[config.mk]
export PLATFORM = asap7
export DESIGN_NAME = fetch_ctrl_flat
export DESIGN_NICKNAME = d
export VERILOG_FILES = /design/src/rtl/fetch_ctrl_if.sv /design/src/rtl/fetch_ctrl.sv /design/src/flat_wrapper.sv
export SDC_FILE = /design/constraint.sdc
export NUM_CORES = 1
export LEC_CHECK = 0
export ABC_AREA = 0
export BUFFER_PORTS_ARGS = -buffer_cell BUFx2_ASAP7_75t_R
export CAP_MARGIN = 30
export CORE_ASPECT_RATIO = 2
export CORE_MARGIN = 1
export CORE_UTILIZATION = 54
export CORNER = BC
export DETAILED_ROUTE_END_ITERATION = 8
export PLACE_DENSITY = 0.8
export SYNTH_ARGS = -nofsm -noshare
export SYNTH_HDL_FRONTEND = slang
export SYNTH_SLANG_ARGS = --single-unit
export TNS_END_PERCENT = 10
[constraint.sdc]
# times in ps, capacitances in fF
create_clock -name clk -period 346 [get_ports clk]
set_input_delay 17.3 -clock clk [delete_from_list [all_inputs] [get_ports clk]]
set_output_delay 17.3 -clock clk [all_outputs]
set_load 1 [all_outputs]
[src/rtl/fetch_ctrl_if.sv]
// Fetch-unit bus bundle: instruction-memory request/ack, decode handshake and redirects.
// The exc_req wire is present only when FETCH_CTRL_EXC_EN is defined.
interface fetch_ctrl_if;
  logic        imem_req;
  logic [31:0] imem_addr;
  logic        imem_ack;
  logic [31:0] imem_rdata;
  logic        instr_valid;
  logic        instr_ready;
  logic [31:0] instr_out;
  logic [31:0] instr_pc;
  logic        redirect;
  logic [31:0] redirect_target;
`ifdef FETCH_CTRL_EXC_EN
  logic        exc_req;
`endif

  modport master (
    output imem_req, imem_addr, instr_valid, instr_out, instr_pc,
    input  imem_ack, imem_rdata, instr_ready, redirect, redirect_target
`ifdef FETCH_CTRL_EXC_EN
    , input exc_req
`endif
  );

  modport slave (
    input  imem_req, imem_addr, instr_valid, instr_out, instr_pc,
    output imem_ack, imem_rdata, instr_ready, redirect, redirect_target
`ifdef FETCH_CTRL_EXC_EN
    , output exc_req
`endif
  );
endinterface

[src/rtl/fetch_ctrl.sv]
// Single-outstanding instruction fetch controller with branch/jump redirect handling.
// Defining FETCH_CTRL_EXC_EN adds exc_req, which redirects to EXC_VECTOR ahead of redirect.
module fetch_ctrl #(
  parameter logic [31:0] RESET_PC   = 32'h0000_0000
`ifdef FETCH_CTRL_EXC_EN
  , parameter logic [31:0] EXC_VECTOR = 32'h0000_0080
`endif
) (
  input  logic         clk,
  input  logic         rst,
  fetch_ctrl_if.master bus,
  output logic [31:0]  pc
);

  typedef enum logic [1:0] {
    IDLE = 2'd0,
    REQ  = 2'd1,
    HOLD = 2'd2
  } state_e;

  state_e      state_q, state_d;
  logic [31:0] pc_q, pc_d;
  logic [31:0] instr_out_q, instr_out_d;
  logic [31:0] instr_pc_q, instr_pc_d;
  logic        pend_q, pend_d;
  logic [31:0] pend_tgt_q, pend_tgt_d;
  logic        redir_s;
  logic [31:0] redir_tgt_s;

  // Merge redirect sources into one request with a word-aligned target
  always_comb begin
`ifdef FETCH_CTRL_EXC_EN
    redir_s = bus.redirect | bus.exc_req;
    if (bus.exc_req) begin
      redir_tgt_s = {EXC_VECTOR[31:2], 2'b00};
    end else begin
      redir_tgt_s = {bus.redirect_target[31:2], 2'b00};
    end
`else
    redir_s     = bus.redirect;
    redir_tgt_s = {bus.redirect_target[31:2], 2'b00};
`endif
  end

  // State and datapath registers
  always_ff @(posedge clk or posedge rst) begin
    if (rst) begin
      state_q     <= IDLE;
      pc_q        <= {RESET_PC[31:2], 2'b00};
      instr_out_q <= 32'h0000_0000;
      instr_pc_q  <= 32'h0000_0000;
      pend_q      <= 1'b0;
      pend_tgt_q  <= 32'h0000_0000;
    end else begin
      state_q     <= state_d;
      pc_q        <= pc_d;
      instr_out_q <= instr_out_d;
      instr_pc_q  <= instr_pc_d;
      pend_q      <= pend_d;
      pend_tgt_q  <= pend_tgt_d;
    end
  end

  // Next-state and datapath update
  always_comb begin
    state_d     = state_q;
    pc_d        = pc_q;
    instr_out_d = instr_out_q;
    instr_pc_d  = instr_pc_q;
    pend_d      = pend_q;
    pend_tgt_d  = pend_tgt_q;
    case (state_q)
      IDLE: begin
        state_d = REQ;
        if (redir_s) begin
          pc_d = redir_tgt_s;
        end else begin
          pc_d = pc_q;
        end
      end
      REQ: begin
        if (bus.imem_ack) begin
          // A redirect seen during this request makes the returned word stale
          if (redir_s) begin
            pc_d   = redir_tgt_s;
            pend_d = 1'b0;
          end else if (pend_q) begin
            pc_d   = pend_tgt_q;
            pend_d = 1'b0;
          end else begin
            instr_out_d = bus.imem_rdata;
            instr_pc_d  = pc_q;
            pc_d        = pc_q + 32'd4;
            state_d     = HOLD;
          end
        end else if (redir_s) begin
          pend_d     = 1'b1;
          pend_tgt_d = redir_tgt_s;
        end else begin
          pend_d = pend_q;
        end
      end
      HOLD: begin
        if (redir_s) begin
          pc_d    = redir_tgt_s;
          state_d = REQ;
        end else if (bus.instr_ready) begin
          state_d = REQ;
        end else begin
          state_d = HOLD;
        end
      end
      default: begin
        state_d = IDLE;
      end
    endcase
  end

  // Outputs decoded from registered state
  always_comb begin
    bus.imem_req    = 1'b0;
    bus.instr_valid = 1'b0;
    case (state_q)
      REQ:     bus.imem_req    = 1'b1;
      HOLD:    bus.instr_valid = 1'b1;
      default: bus.imem_req    = 1'b0;
    endcase
    bus.imem_addr = pc_q;
    bus.instr_out = instr_out_q;
    bus.instr_pc  = instr_pc_q;
    pc            = pc_q;
  end

endmodule

[src/flat_wrapper.sv]
// flat-port wrapper written by rule: the top's interface ports become plain ports
module fetch_ctrl_flat 
#(
  parameter logic [31:0] RESET_PC   = 32'h0000_0000

)
  (clk, rst, pc, bus_imem_req, bus_imem_addr, bus_instr_valid, bus_instr_out, bus_instr_pc, bus_imem_ack, bus_imem_rdata, bus_instr_ready, bus_redirect, bus_redirect_target);
  fetch_ctrl_if bus_i ();
  input  logic clk;
  input  logic rst;
  output logic [31:0] pc;
  output wire logic [$bits(bus_i.imem_req)-1:0] bus_imem_req;
  output wire logic [$bits(bus_i.imem_addr)-1:0] bus_imem_addr;
  output wire logic [$bits(bus_i.instr_valid)-1:0] bus_instr_valid;
  output wire logic [$bits(bus_i.instr_out)-1:0] bus_instr_out;
  output wire logic [$bits(bus_i.instr_pc)-1:0] bus_instr_pc;
  input wire logic [$bits(bus_i.imem_ack)-1:0] bus_imem_ack;
  input wire logic [$bits(bus_i.imem_rdata)-1:0] bus_imem_rdata;
  input wire logic [$bits(bus_i.instr_ready)-1:0] bus_instr_ready;
  input wire logic [$bits(bus_i.redirect)-1:0] bus_redirect;
  input wire logic [$bits(bus_i.redirect_target)-1:0] bus_redirect_target;
  assign bus_imem_req = bus_i.imem_req;
  assign bus_imem_addr = bus_i.imem_addr;
  assign bus_instr_valid = bus_i.instr_valid;
  assign bus_instr_out = bus_i.instr_out;
  assign bus_instr_pc = bus_i.instr_pc;
  assign bus_i.imem_ack = bus_imem_ack;
  assign bus_i.imem_rdata = bus_imem_rdata;
  assign bus_i.instr_ready = bus_instr_ready;
  assign bus_i.redirect = bus_redirect;
  assign bus_i.redirect_target = bus_redirect_target;
  fetch_ctrl #(.RESET_PC(RESET_PC)) u_core (.clk(clk), .rst(rst), .bus(bus_i), .pc(pc));
endmodule
[asap7_excerpts/config.mk]
# Excerpt of asap7/config.mk
# The design's config.mk overrides what is set with ?=.
export DONT_USE_CELLS          = *x1p*_ASAP7* *xp*_ASAP7*
export DONT_USE_CELLS          += SDF* ICG*
export PLACE_DENSITY ?= 0.60
export MIN_ROUTING_LAYER       ?= M2
export MIN_CLK_ROUTING_LAYER   ?= M4
export MAX_ROUTING_LAYER       ?= M7
[asap7_excerpts/tech.lef]
# Excerpt of asap7/lef/asap7_tech_1x_201209.lef
LAYER M2
  TYPE ROUTING ;
  DIRECTION HORIZONTAL ;
  WIDTH 0.018 ;
  PITCH 0.045 0.036 ;
END M2
LAYER M3
  TYPE ROUTING ;
  DIRECTION VERTICAL ;
  PITCH 0.036 ;
  WIDTH 0.018 ;
END M3
LAYER M4
  TYPE ROUTING ;
  DIRECTION HORIZONTAL ;
  PITCH 0.048 ;
  WIDTH 0.024 ;
END M4
LAYER M5
  TYPE ROUTING ;
  DIRECTION VERTICAL ;
  PITCH 0.048 ;
  WIDTH 0.024 ;
END M5
LAYER M6
  TYPE ROUTING ;
  DIRECTION HORIZONTAL ;
  PITCH 0.064 ;
  WIDTH 0.032 ;
END M6
LAYER M7
  TYPE ROUTING ;
  DIRECTION VERTICAL ;
  PITCH 0.064 ;
  WIDTH 0.032 ;
  TYPE ROUTING ;
  DIRECTION VERTICAL ;
END M7
# Excerpt of asap7/lef/asap7sc7p5t_28_R_1x_220121a.lef
SITE asap7sc7p5t
  CLASS CORE ;
  SIZE 0.054 BY 0.270 ;
END asap7sc7p5t
[asap7_excerpts/setRC.tcl]
# Excerpt of asap7/setRC.tcl
# Resistance in kohm and capacitance in fF, per um of wire. Final timing uses extracted values instead.
set_layer_rc -layer M2 -resistance 4.62311E-02 -capacitance 1.84542E-01
set_layer_rc -layer M3 -resistance 3.63251E-02 -capacitance 1.53955E-01
set_layer_rc -layer M4 -resistance 2.03083E-02 -capacitance 1.89434E-01
set_layer_rc -layer M5 -resistance 1.93005E-02 -capacitance 1.71593E-01
set_layer_rc -layer M6 -resistance 1.18619E-02 -capacitance 1.76146E-01
set_layer_rc -layer M7 -resistance 1.25311E-02 -capacitance 1.47030E-01
set_wire_rc -signal -resistance 3.23151E-02 -capacitance 1.73323E-01
set_wire_rc -clock -resistance 5.13971E-02 -capacitance 1.44549E-01
[asap7_excerpts/cells.lib]
/* Excerpt of the cell library that the flow read, with its values unchanged. Cells: for some kinds
   of gate, the type with the most total area after synthesis. Some cells of the worst setup path
   after layout are included. Some of that path's arcs have their delay table, in full. All files
   have the units and conditions of the first. Everything else is left out. */
/* asap7/lib/NLDM/asap7sc7p5t_OA_RVT_FF_nldm_211120.lib.gz */
library (asap7sc7p5t_OA_RVT_FF_nldm_211120) {
  delay_model : table_lookup;
  capacitive_load_unit (1,ff);
  leakage_power_unit : "1pW";
  time_unit : "1ps";
  voltage_unit : "1V";
  nom_temperature : 0;
  nom_voltage : 0.77;
  operating_conditions (PVT_0P77V_0C) {
    process : 1;
    temperature : 0;
    voltage : 0.77;
  }
  cell (OA21x2_ASAP7_75t_R) {
    area : 0.10206;
    leakage_power () {
      value : 118.393;
    }
    pin (Y) {
      direction : output;
      function : "(A1 * B) + (A2 * B)";
    }
    pin (A1) {
      direction : input;
      capacitance : 0.618357;
    }
    pin (A2) {
      direction : input;
      capacitance : 0.64849;
    }
    pin (B) {
      direction : input;
      capacitance : 0.636321;
    }
  }
}
/* asap7/lib/NLDM/asap7sc7p5t_SIMPLE_RVT_FF_nldm_211120.lib.gz */
library (asap7sc7p5t_SIMPLE_RVT_FF_nldm_250407) {
  lu_table_template (delay_template_7x7) {
    variable_1 : input_net_transition;
    variable_2 : total_output_net_capacitance;
  }
  cell (NAND2x1_ASAP7_75t_R) {
    area : 0.08748;
    cell_leakage_power : 73.0228;
    leakage_power () {
      value : 73.0228;
    }
    pin (Y) {
      direction : output;
      function : "(!A) + (!B)";
    }
    pin (A) {
      direction : input;
      capacitance : 1.07898;
    }
    pin (B) {
      direction : input;
      capacitance : 1.08055;
    }
  }
  cell (OR3x2_ASAP7_75t_R) {
    area : 0.10206;
    pin (Y) {
      direction : output;
      function : "(A) + (B) + (C)";
      timing () {
        related_pin : "B";
        timing_sense : positive_unate;
        timing_type : combinational;
        cell_fall (delay_template_7x7) {
          index_1 ("5, 10, 20, 40, 80, 160, 320");
          index_2 ("1.44, 2.88, 5.76, 11.52, 23.04, 46.08, 92.16");
          values ( \
            "23.9023, 26.8267, 31.5432, 39.4717, 53.6361, 80.7003, 134.334", \
            "24.965, 27.8852, 32.607, 40.5387, 54.7085, 81.7863, 135.418", \
            "27.2098, 30.1221, 34.8466, 42.7785, 56.9524, 84.0419, 137.67", \
            "31.377, 34.3458, 39.1263, 47.0778, 61.2802, 88.3873, 141.991", \
            "37.87, 40.9262, 45.8467, 53.9963, 68.4202, 95.6369, 149.232", \
            "48.1023, 51.3454, 56.4928, 64.7899, 79.3269, 106.657, 160.408", \
            "64.4479, 68.0027, 73.5497, 82.2485, 97.0238, 124.364, 178.1" \
          );
        }
      }
    }
    pin (A) {
      direction : input;
      capacitance : 0.654571;
    }
    pin (B) {
      direction : input;
      capacitance : 0.613134;
    }
    pin (C) {
      direction : input;
      capacitance : 0.643408;
    }
  }
  cell (XNOR2x2_ASAP7_75t_R) {
    area : 0.16038;
    pin (Y) {
      direction : output;
      function : "(A * B) + (!A * !B)";
      timing () {
        related_pin : "B";
        timing_sense : non_unate;
        timing_type : combinational;
        cell_rise (delay_template_7x7) {
          index_1 ("5, 10, 20, 40, 80, 160, 320");
          index_2 ("1.44, 2.88, 5.76, 11.52, 23.04, 46.08, 92.16");
          values ( \
            "20.2804, 22.5535, 26.6155, 34.3538, 49.5949, 79.9903, 140.713", \
            "21.748, 24.0141, 28.081, 35.8203, 51.0566, 81.4498, 142.173", \
            "24.3823, 26.647, 30.717, 38.4573, 53.7024, 84.1071, 144.818", \
            "27.984, 30.251, 34.3231, 42.0639, 57.2969, 87.6904, 148.423", \
            "33.1852, 35.4639, 39.5367, 47.2814, 62.5536, 92.9038, 153.617", \
            "40.6356, 42.9341, 47.0218, 54.7773, 70.0252, 100.459, 161.107", \
            "51.6216, 53.9281, 58.0407, 65.8239, 81.1063, 111.496, 172.279" \
          );
        }
      }
    }
    pin (A) {
      direction : input;
      capacitance : 1.08224;
    }
    pin (B) {
      direction : input;
      capacitance : 1.01434;
    }
  }
}
/* asap7/lib/NLDM/asap7sc7p5t_SEQ_RVT_FF_nldm_220123.lib */
library (asap7sc7p5t_SEQ_RVT_FF_nldm_220123) {
  lu_table_template (delay_template_7x7) {
    variable_1 : input_net_transition;
    variable_2 : total_output_net_capacitance;
  }
  cell (DFFASRHQNx1_ASAP7_75t_R) {
    area : 0.37908;
    leakage_power () {
      value : 190.671;
    }
    pin (QN) {
      direction : output;
      function : "IQN";
      timing () {
        related_pin : "CLK";
        timing_sense : non_unate;
        timing_type : rising_edge;
        cell_fall (delay_template_7x7) {
          index_1 ("5, 10, 20, 40, 80, 160, 320");
          index_2 ("0.72, 1.44, 2.88, 5.76, 11.52, 23.04, 46.08");
          values ( \
            "36.5224, 40.4407, 46.7566, 56.3899, 71.9257, 99.6584, 153.253", \
            "38.0546, 41.9779, 48.2945, 57.9249, 73.4601, 101.169, 154.744", \
            "40.8568, 44.7739, 51.0991, 60.73, 76.2625, 103.966, 157.508", \
            "45.0069, 48.9207, 55.2367, 64.8754, 80.4174, 108.155, 161.747", \
            "50.5199, 54.4289, 60.7485, 70.3828, 85.9414, 113.695, 167.257", \
            "57.7569, 61.6462, 67.9493, 77.5765, 93.1119, 120.851, 174.49", \
            "66.8251, 70.6945, 76.9778, 86.5942, 102.135, 129.85, 183.41" \
          );
        }
      }
    }
    pin (CLK) {
      direction : input;
      capacitance : 0.503152;
    }
    pin (D) {
      direction : input;
      capacitance : 0.623429;
    }
    pin (RESETN) {
      direction : input;
      capacitance : 0.802909;
    }
    pin (SETN) {
      direction : input;
      capacitance : 1.16446;
    }
    ff (IQN,IQNN) {
      clear : "!SETN";
      clocked_on : "CLK";
      next_state : "!D";
      preset : "!RESETN";
    }
  }
}
The excerpt's cells in the synthesized netlist
{"cell_type": "DFFASRHQNx1", "count": 125, "area_um2": 47.385}
{"cell_type": "OA21x2", "count": 109, "area_um2": 11.125}
{"cell_type": "NAND2x1", "count": 74, "area_um2": 6.474}
{"cell_type": "XNOR2x2", "count": 15, "area_um2": 2.406}
{"cell_type": "OR3x2", "count": 1, "area_um2": 0.102}
{"cell_type": "types not in the excerpt (28)", "count": 391, "area_um2": 31.537}
{"cell_type": "total", "count": 715, "area_um2": 99.027}

Worst setup path after layout, arc by arc
Loads are pin plus wire capacitance. Wire resistance can move a delay away from a plain table lookup.
{"block": "layout_path_start", "path_kind": "register -> register", "launch_clk_at_ps": 62.4}
{"cell_type": "DFFASRHQNx1", "arc": "CLK to QN", "edge_in_out": "rise to fall", "input_wire_delay_ps": 0.0, "input_slew_ps": 11.7, "output_load_fF": 5.83, "arc_delay_ps": 58.3}
{"cell_type": "OR5x1", "arc": "B to Y", "edge_in_out": "fall to fall", "input_wire_delay_ps": 0.5, "input_slew_ps": 42.1, "output_load_fF": 7.25, "arc_delay_ps": 55.2}
{"cell_type": "OR4x1", "arc": "C to Y", "edge_in_out": "fall to fall", "input_wire_delay_ps": 1.0, "input_slew_ps": 46.4, "output_load_fF": 7.91, "arc_delay_ps": 51.6}
{"cell_type": "OR3x2", "arc": "B to Y", "edge_in_out": "fall to fall", "input_wire_delay_ps": 2.0, "input_slew_ps": 48.8, "output_load_fF": 5.74, "arc_delay_ps": 40.2}
{"cell_type": "OR3x1", "arc": "C to Y", "edge_in_out": "fall to fall", "input_wire_delay_ps": 0.9, "input_slew_ps": 22.7, "output_load_fF": 1.77, "arc_delay_ps": 26.1}
{"cell_type": "XNOR2x2", "arc": "B to Y", "edge_in_out": "fall to rise", "input_wire_delay_ps": 0.1, "input_slew_ps": 14.7, "output_load_fF": 0.71, "arc_delay_ps": 21.8}
{"cell_type": "OA222x2", "arc": "C1 to Y", "edge_in_out": "rise to rise", "input_wire_delay_ps": 0.1, "input_slew_ps": 7.0, "output_load_fF": 0.66, "arc_delay_ps": 24.1}
{"block": "layout_capture", "t_arrival_ps": 344.3, "required_time_ps": 392.3, "setup_slack_ps": 48.0}

==> flow_metrics.tcl <==
set metrics [dict create \
    power.density_nw_per_um2 23400 \
    ys_seq_area_share_pct 47.9 \
    grt_max_degree 60 \
    cp_num_buf_inv 0 \
    setup_tns_ps 0 \
    htree_levels 4 \
    vias 7944 \
    fin_hold_ws_ps -3.61 \
    layout_setup_ws_ps 48.0 \
    ioPinCount 199 \
    rows 70 \
    fin_crit_ps 298 \
    coreArea_um2 180 \
    pre_cts_ws_ps 55.7 \
    dr_wl_m3_mm 1.21 \
    ys_warn_count 1 \
    ys_types 33 \
    grt_pass1_vias 7566 \
    hold_class "primary input to async pin" \
    drt-total-wl_mm 2.28 \
    fmax_ghz 3.36 \
    cts_tree "built" \
    worst_ep_required_time_ps 392 \
    track_usage_pct 11.6 \
    r2r_start "u_core.bus.imem_addr[3]$_DFFE_PP0P_" \
    grt_pass1_wl_mm 3.70 \
    r2r_slack_ps 48 \
    violations "hold timing" \
    cp-start-kind "register" \
    ant_nets 0 \
    cts_root_buffer "BUFx4" \
    areaGrowthSynthToFinish_pct 36.3 \
    status "complete, but fails checks" \
    nets 1217 \
    ys_top_cells_by_area "DFFASRHQNx1 (48%), OA21x2 (11%), NAND2x1 (6.5%)" \
    rr_endpoint "u_core.bus.imem_addr[29]$_DFFE_PP0P_" \
    drt-wirelength-per-cell_um 1.75 \
    start_util_pct 55.1 \
    io_buffers 190 \
    async_reset_ff_share_pct 100 \
    n_antenna_cell 0 \
    drv_slew 0 \
    clock_latency_ps 63 \
    critPathTopFamily "simple AND/OR/NAND/NOR gates" \
    postLayoutCoreUtil_pct 75.1 \
    crit_slowest_cell "DFFASRHQNx1" \
    m2_length_um 753 \
    worstMarginPinSlew_ps 168 \
    p_leak_nw 69.0 \
    period_share_pct 86.1 \
    synthCells 715 \
    clock_sinks 125 \
    yosysTopAreaCell "DFFASRHQNx1" \
    hold_violations 2 \
    power_mw 3.16 \
    crit_type "register to register" \
    vdd_drop_max_mv 6.51 \
    synth_seq_cells 125 \
    n_fill_cell 885 \
    gp_congestion 0.560 \
    avgSynthCellArea_um2 0.138 \
    viasPerCell 6.11 \
    cts_resized 0 \
    post-dp-hpwl_mm 1.57 \
    yosysTopAreaCellShare_pct 47.9 \
    setup_viol 0 \
    drv_cap 0 \
    crit_arrival_ps 344 \
    cp_max_fo 8 \
    m4_length_um 201 \
    dieArea_um2 245 \
    rsz0062_at_grt "false" \
    cts_buffers 17 \
    ys.flop_type "DFFASRHQNx1" \
    first_pass_iters 4 \
    clkSlewWorstSetupHoldPaths_ps 12 \
    gr-total-overflow 0 \
    slew_headroom_pct 47.6 \
    cts_buffer_depth 2 \
    first_iter_violations 221 \
    reg2reg_depth 6 \
    end_kind "register" \
    die_h_um 21.2 \
    path_cells "OR5x1 -> OR4x1 -> OR3x2 -> OR3x1 -> XNOR2x2 -> OA222x2" \
    postCtsHoldBufs 166 \
    drc 0 \
    critPathMaxStageDelay_ps 58 \
    layout-drive-gt1-share_pct 51.2 \
    die_x_um 11.6 \
    synth_area_um2 99.0 \
    cts_setup_buffers 0 \
    skew_ps 4.10 \
]
metal layers:
layer | part of all wire, % | GRT usage (%)
M4 | 8.8 | 2.82
M5 | 4.7 | 4.56
M7 | 0 | 0
M6 | 0 | 0
M2 | 33 | 23.6
M3 | 53 | 25.4
cell type report:
| class | count | area [um^2] | area share, % |
|---|---|---|---|
| clock buffer | 22 | 4.48 | 3.32 |
| clock inverter | 10 | 0.889 | 0.659 |
| inverter | 102 | 4.49 | 3.33 |
| multi-input combinational | 403 | 40.7 | 30.1 |
| sequential | 125 | 47.4 | 35.1 |
| tap | 140 | 4.08 | 3.02 |
| tie | 131 | 5.73 | 4.24 |
| timing repair buffer | 368 | 27.2 | 20.2 |
registers in the layout, indices dropped and copies added (netlist names):
signal                count
u_core.bus.imem_addr     30
u_core.bus.instr_out     32
u_core.bus.instr_pc      30
u_core.pend_q             1
u_core.pend_tgt_q        30
u_core.state_q            2
cells in the final DEF, fill, tap and decap left out, drive strengths merged:
| master | instances |
|---|---|
| AND3 | 9 |
| DFFASRHQN | 125 |
| OA211 | 17 |
| OR3 | 22 |
| OAI22 | 2 |
| AOI22 | 2 |
| BUF | 390 |
| AND2 | 9 |
| AO221 | 7 |
| TIEHI | 125 |
| AOI211 | 1 |
| AND4 | 1 |
| OR2 | 37 |
| AO22 | 6 |
| OAI21 | 17 |
| AO32 | 1 |
| OR5 | 3 |
| TIELO | 6 |
| AOI21 | 5 |
| AO21 | 40 |
| OA222 | 2 |
| INV | 112 |
| XNOR2 | 15 |
| NAND2 | 74 |
| OA21 | 109 |
| OR4 | 13 |
| NOR2 | 11 |
cells in the mapped netlist, types with 2 or more instances:
| cell | count |
|---|---|
| DFFASRHQNx1 | 125 |
| OA21x2 | 109 |
| INVx1 | 102 |
| BUFx2 | 74 |
| NAND2x1 | 74 |
| AO21x1 | 40 |
| OR2x2 | 37 |
| OR3x1 | 19 |
| OA211x2 | 17 |
| OAI21x1 | 17 |
| XNOR2x2 | 15 |
| OR4x1 | 12 |
| NOR2x1 | 11 |
| AND2x2 | 9 |
| AND3x1 | 9 |
| AO221x1 | 7 |
| AO22x1 | 6 |
| AOI21x1 | 5 |
| BUFx3 | 4 |
| BUFx6f | 3 |
| OR5x1 | 3 |
| AOI22x1 | 2 |
| BUFx4f | 2 |
| OA222x2 | 2 |
| OAI22x1 | 2 |
| OR3x4 | 2 |
stage by stage:
| step | std cells | area [um^2] |
|---|---|---|
| floorplan | 844 | 105 |
| detailed placement | 1103 | 118 |
| CTS | 1301 | 135 |
| global route | 1301 | 135 |
| finish | 1301 | 135 |
| global placement | 1103 | 118 |
worst min-delay path, stage by stage:
cell	delay (ps)
BUFx2	11
BUFx2	12
BUFx2	13
INVx3	32
worst max path at each step:
| stage | end | slack, ps | from | cells after the start |
|---|---|---|---|---|
| 6_report | u_core.bus.imem_addr[29]$_DFFE_PP0P_ | 48 | u_core.bus.imem_addr[3]$_DFFE_PP0P_ | 6 |
| 5_1_grt | u_core.bus.imem_addr[29]$_DFFE_PP0P_ | 43 | u_core.bus.imem_addr[3]$_DFFE_PP0P_ | 6 |
| 4_1_cts | u_core.bus.imem_addr[29]$_DFFE_PP0P_ | 50 | u_core.bus.imem_addr[3]$_DFFE_PP0P_ | 6 |
| 3_5_place_dp | u_core.bus.imem_addr[29]$_DFFE_PP0P_ | 56 | u_core.bus.imem_addr[3]$_DFFE_PP0P_ | 6 |
| 3_3_place_gp | u_core.bus.imem_addr[29]$_DFFE_PP0P_ | 58 | u_core.bus.imem_addr[3]$_DFFE_PP0P_ | 6 |
| 2_1_floorplan | u_core.bus.imem_addr[29]$_DFFE_PP0P_ | 80 | u_core.bus.imem_addr[3]$_DFFE_PP0P_ | 8 |
power by group:
group          internal, mW  switching [mW]  leakage [nW]
combinational         0.786           0.616          48.9
sequential            0.921           0.215          15.2
clock                 0.381           0.243          4.94
total                  2.09            1.07          69.0
cell families (layout without fill, tap and decap cells):
family / count (synthesis) / after routing / synth area share (%)
AOI/OAI and AO/OA: 209 / 209 / 22.4
buffers and inverters: 185 / 502 / 11.0
and+or+nand+nor: 179 / 179 / 16.2
DFF: 125 / 125 / 47.9
xor gates and xnor gates: 15 / 15 / 2.43
other: 2 / 131 / 0.0883
No activity file was read; power rests on OpenSTA's default activity.
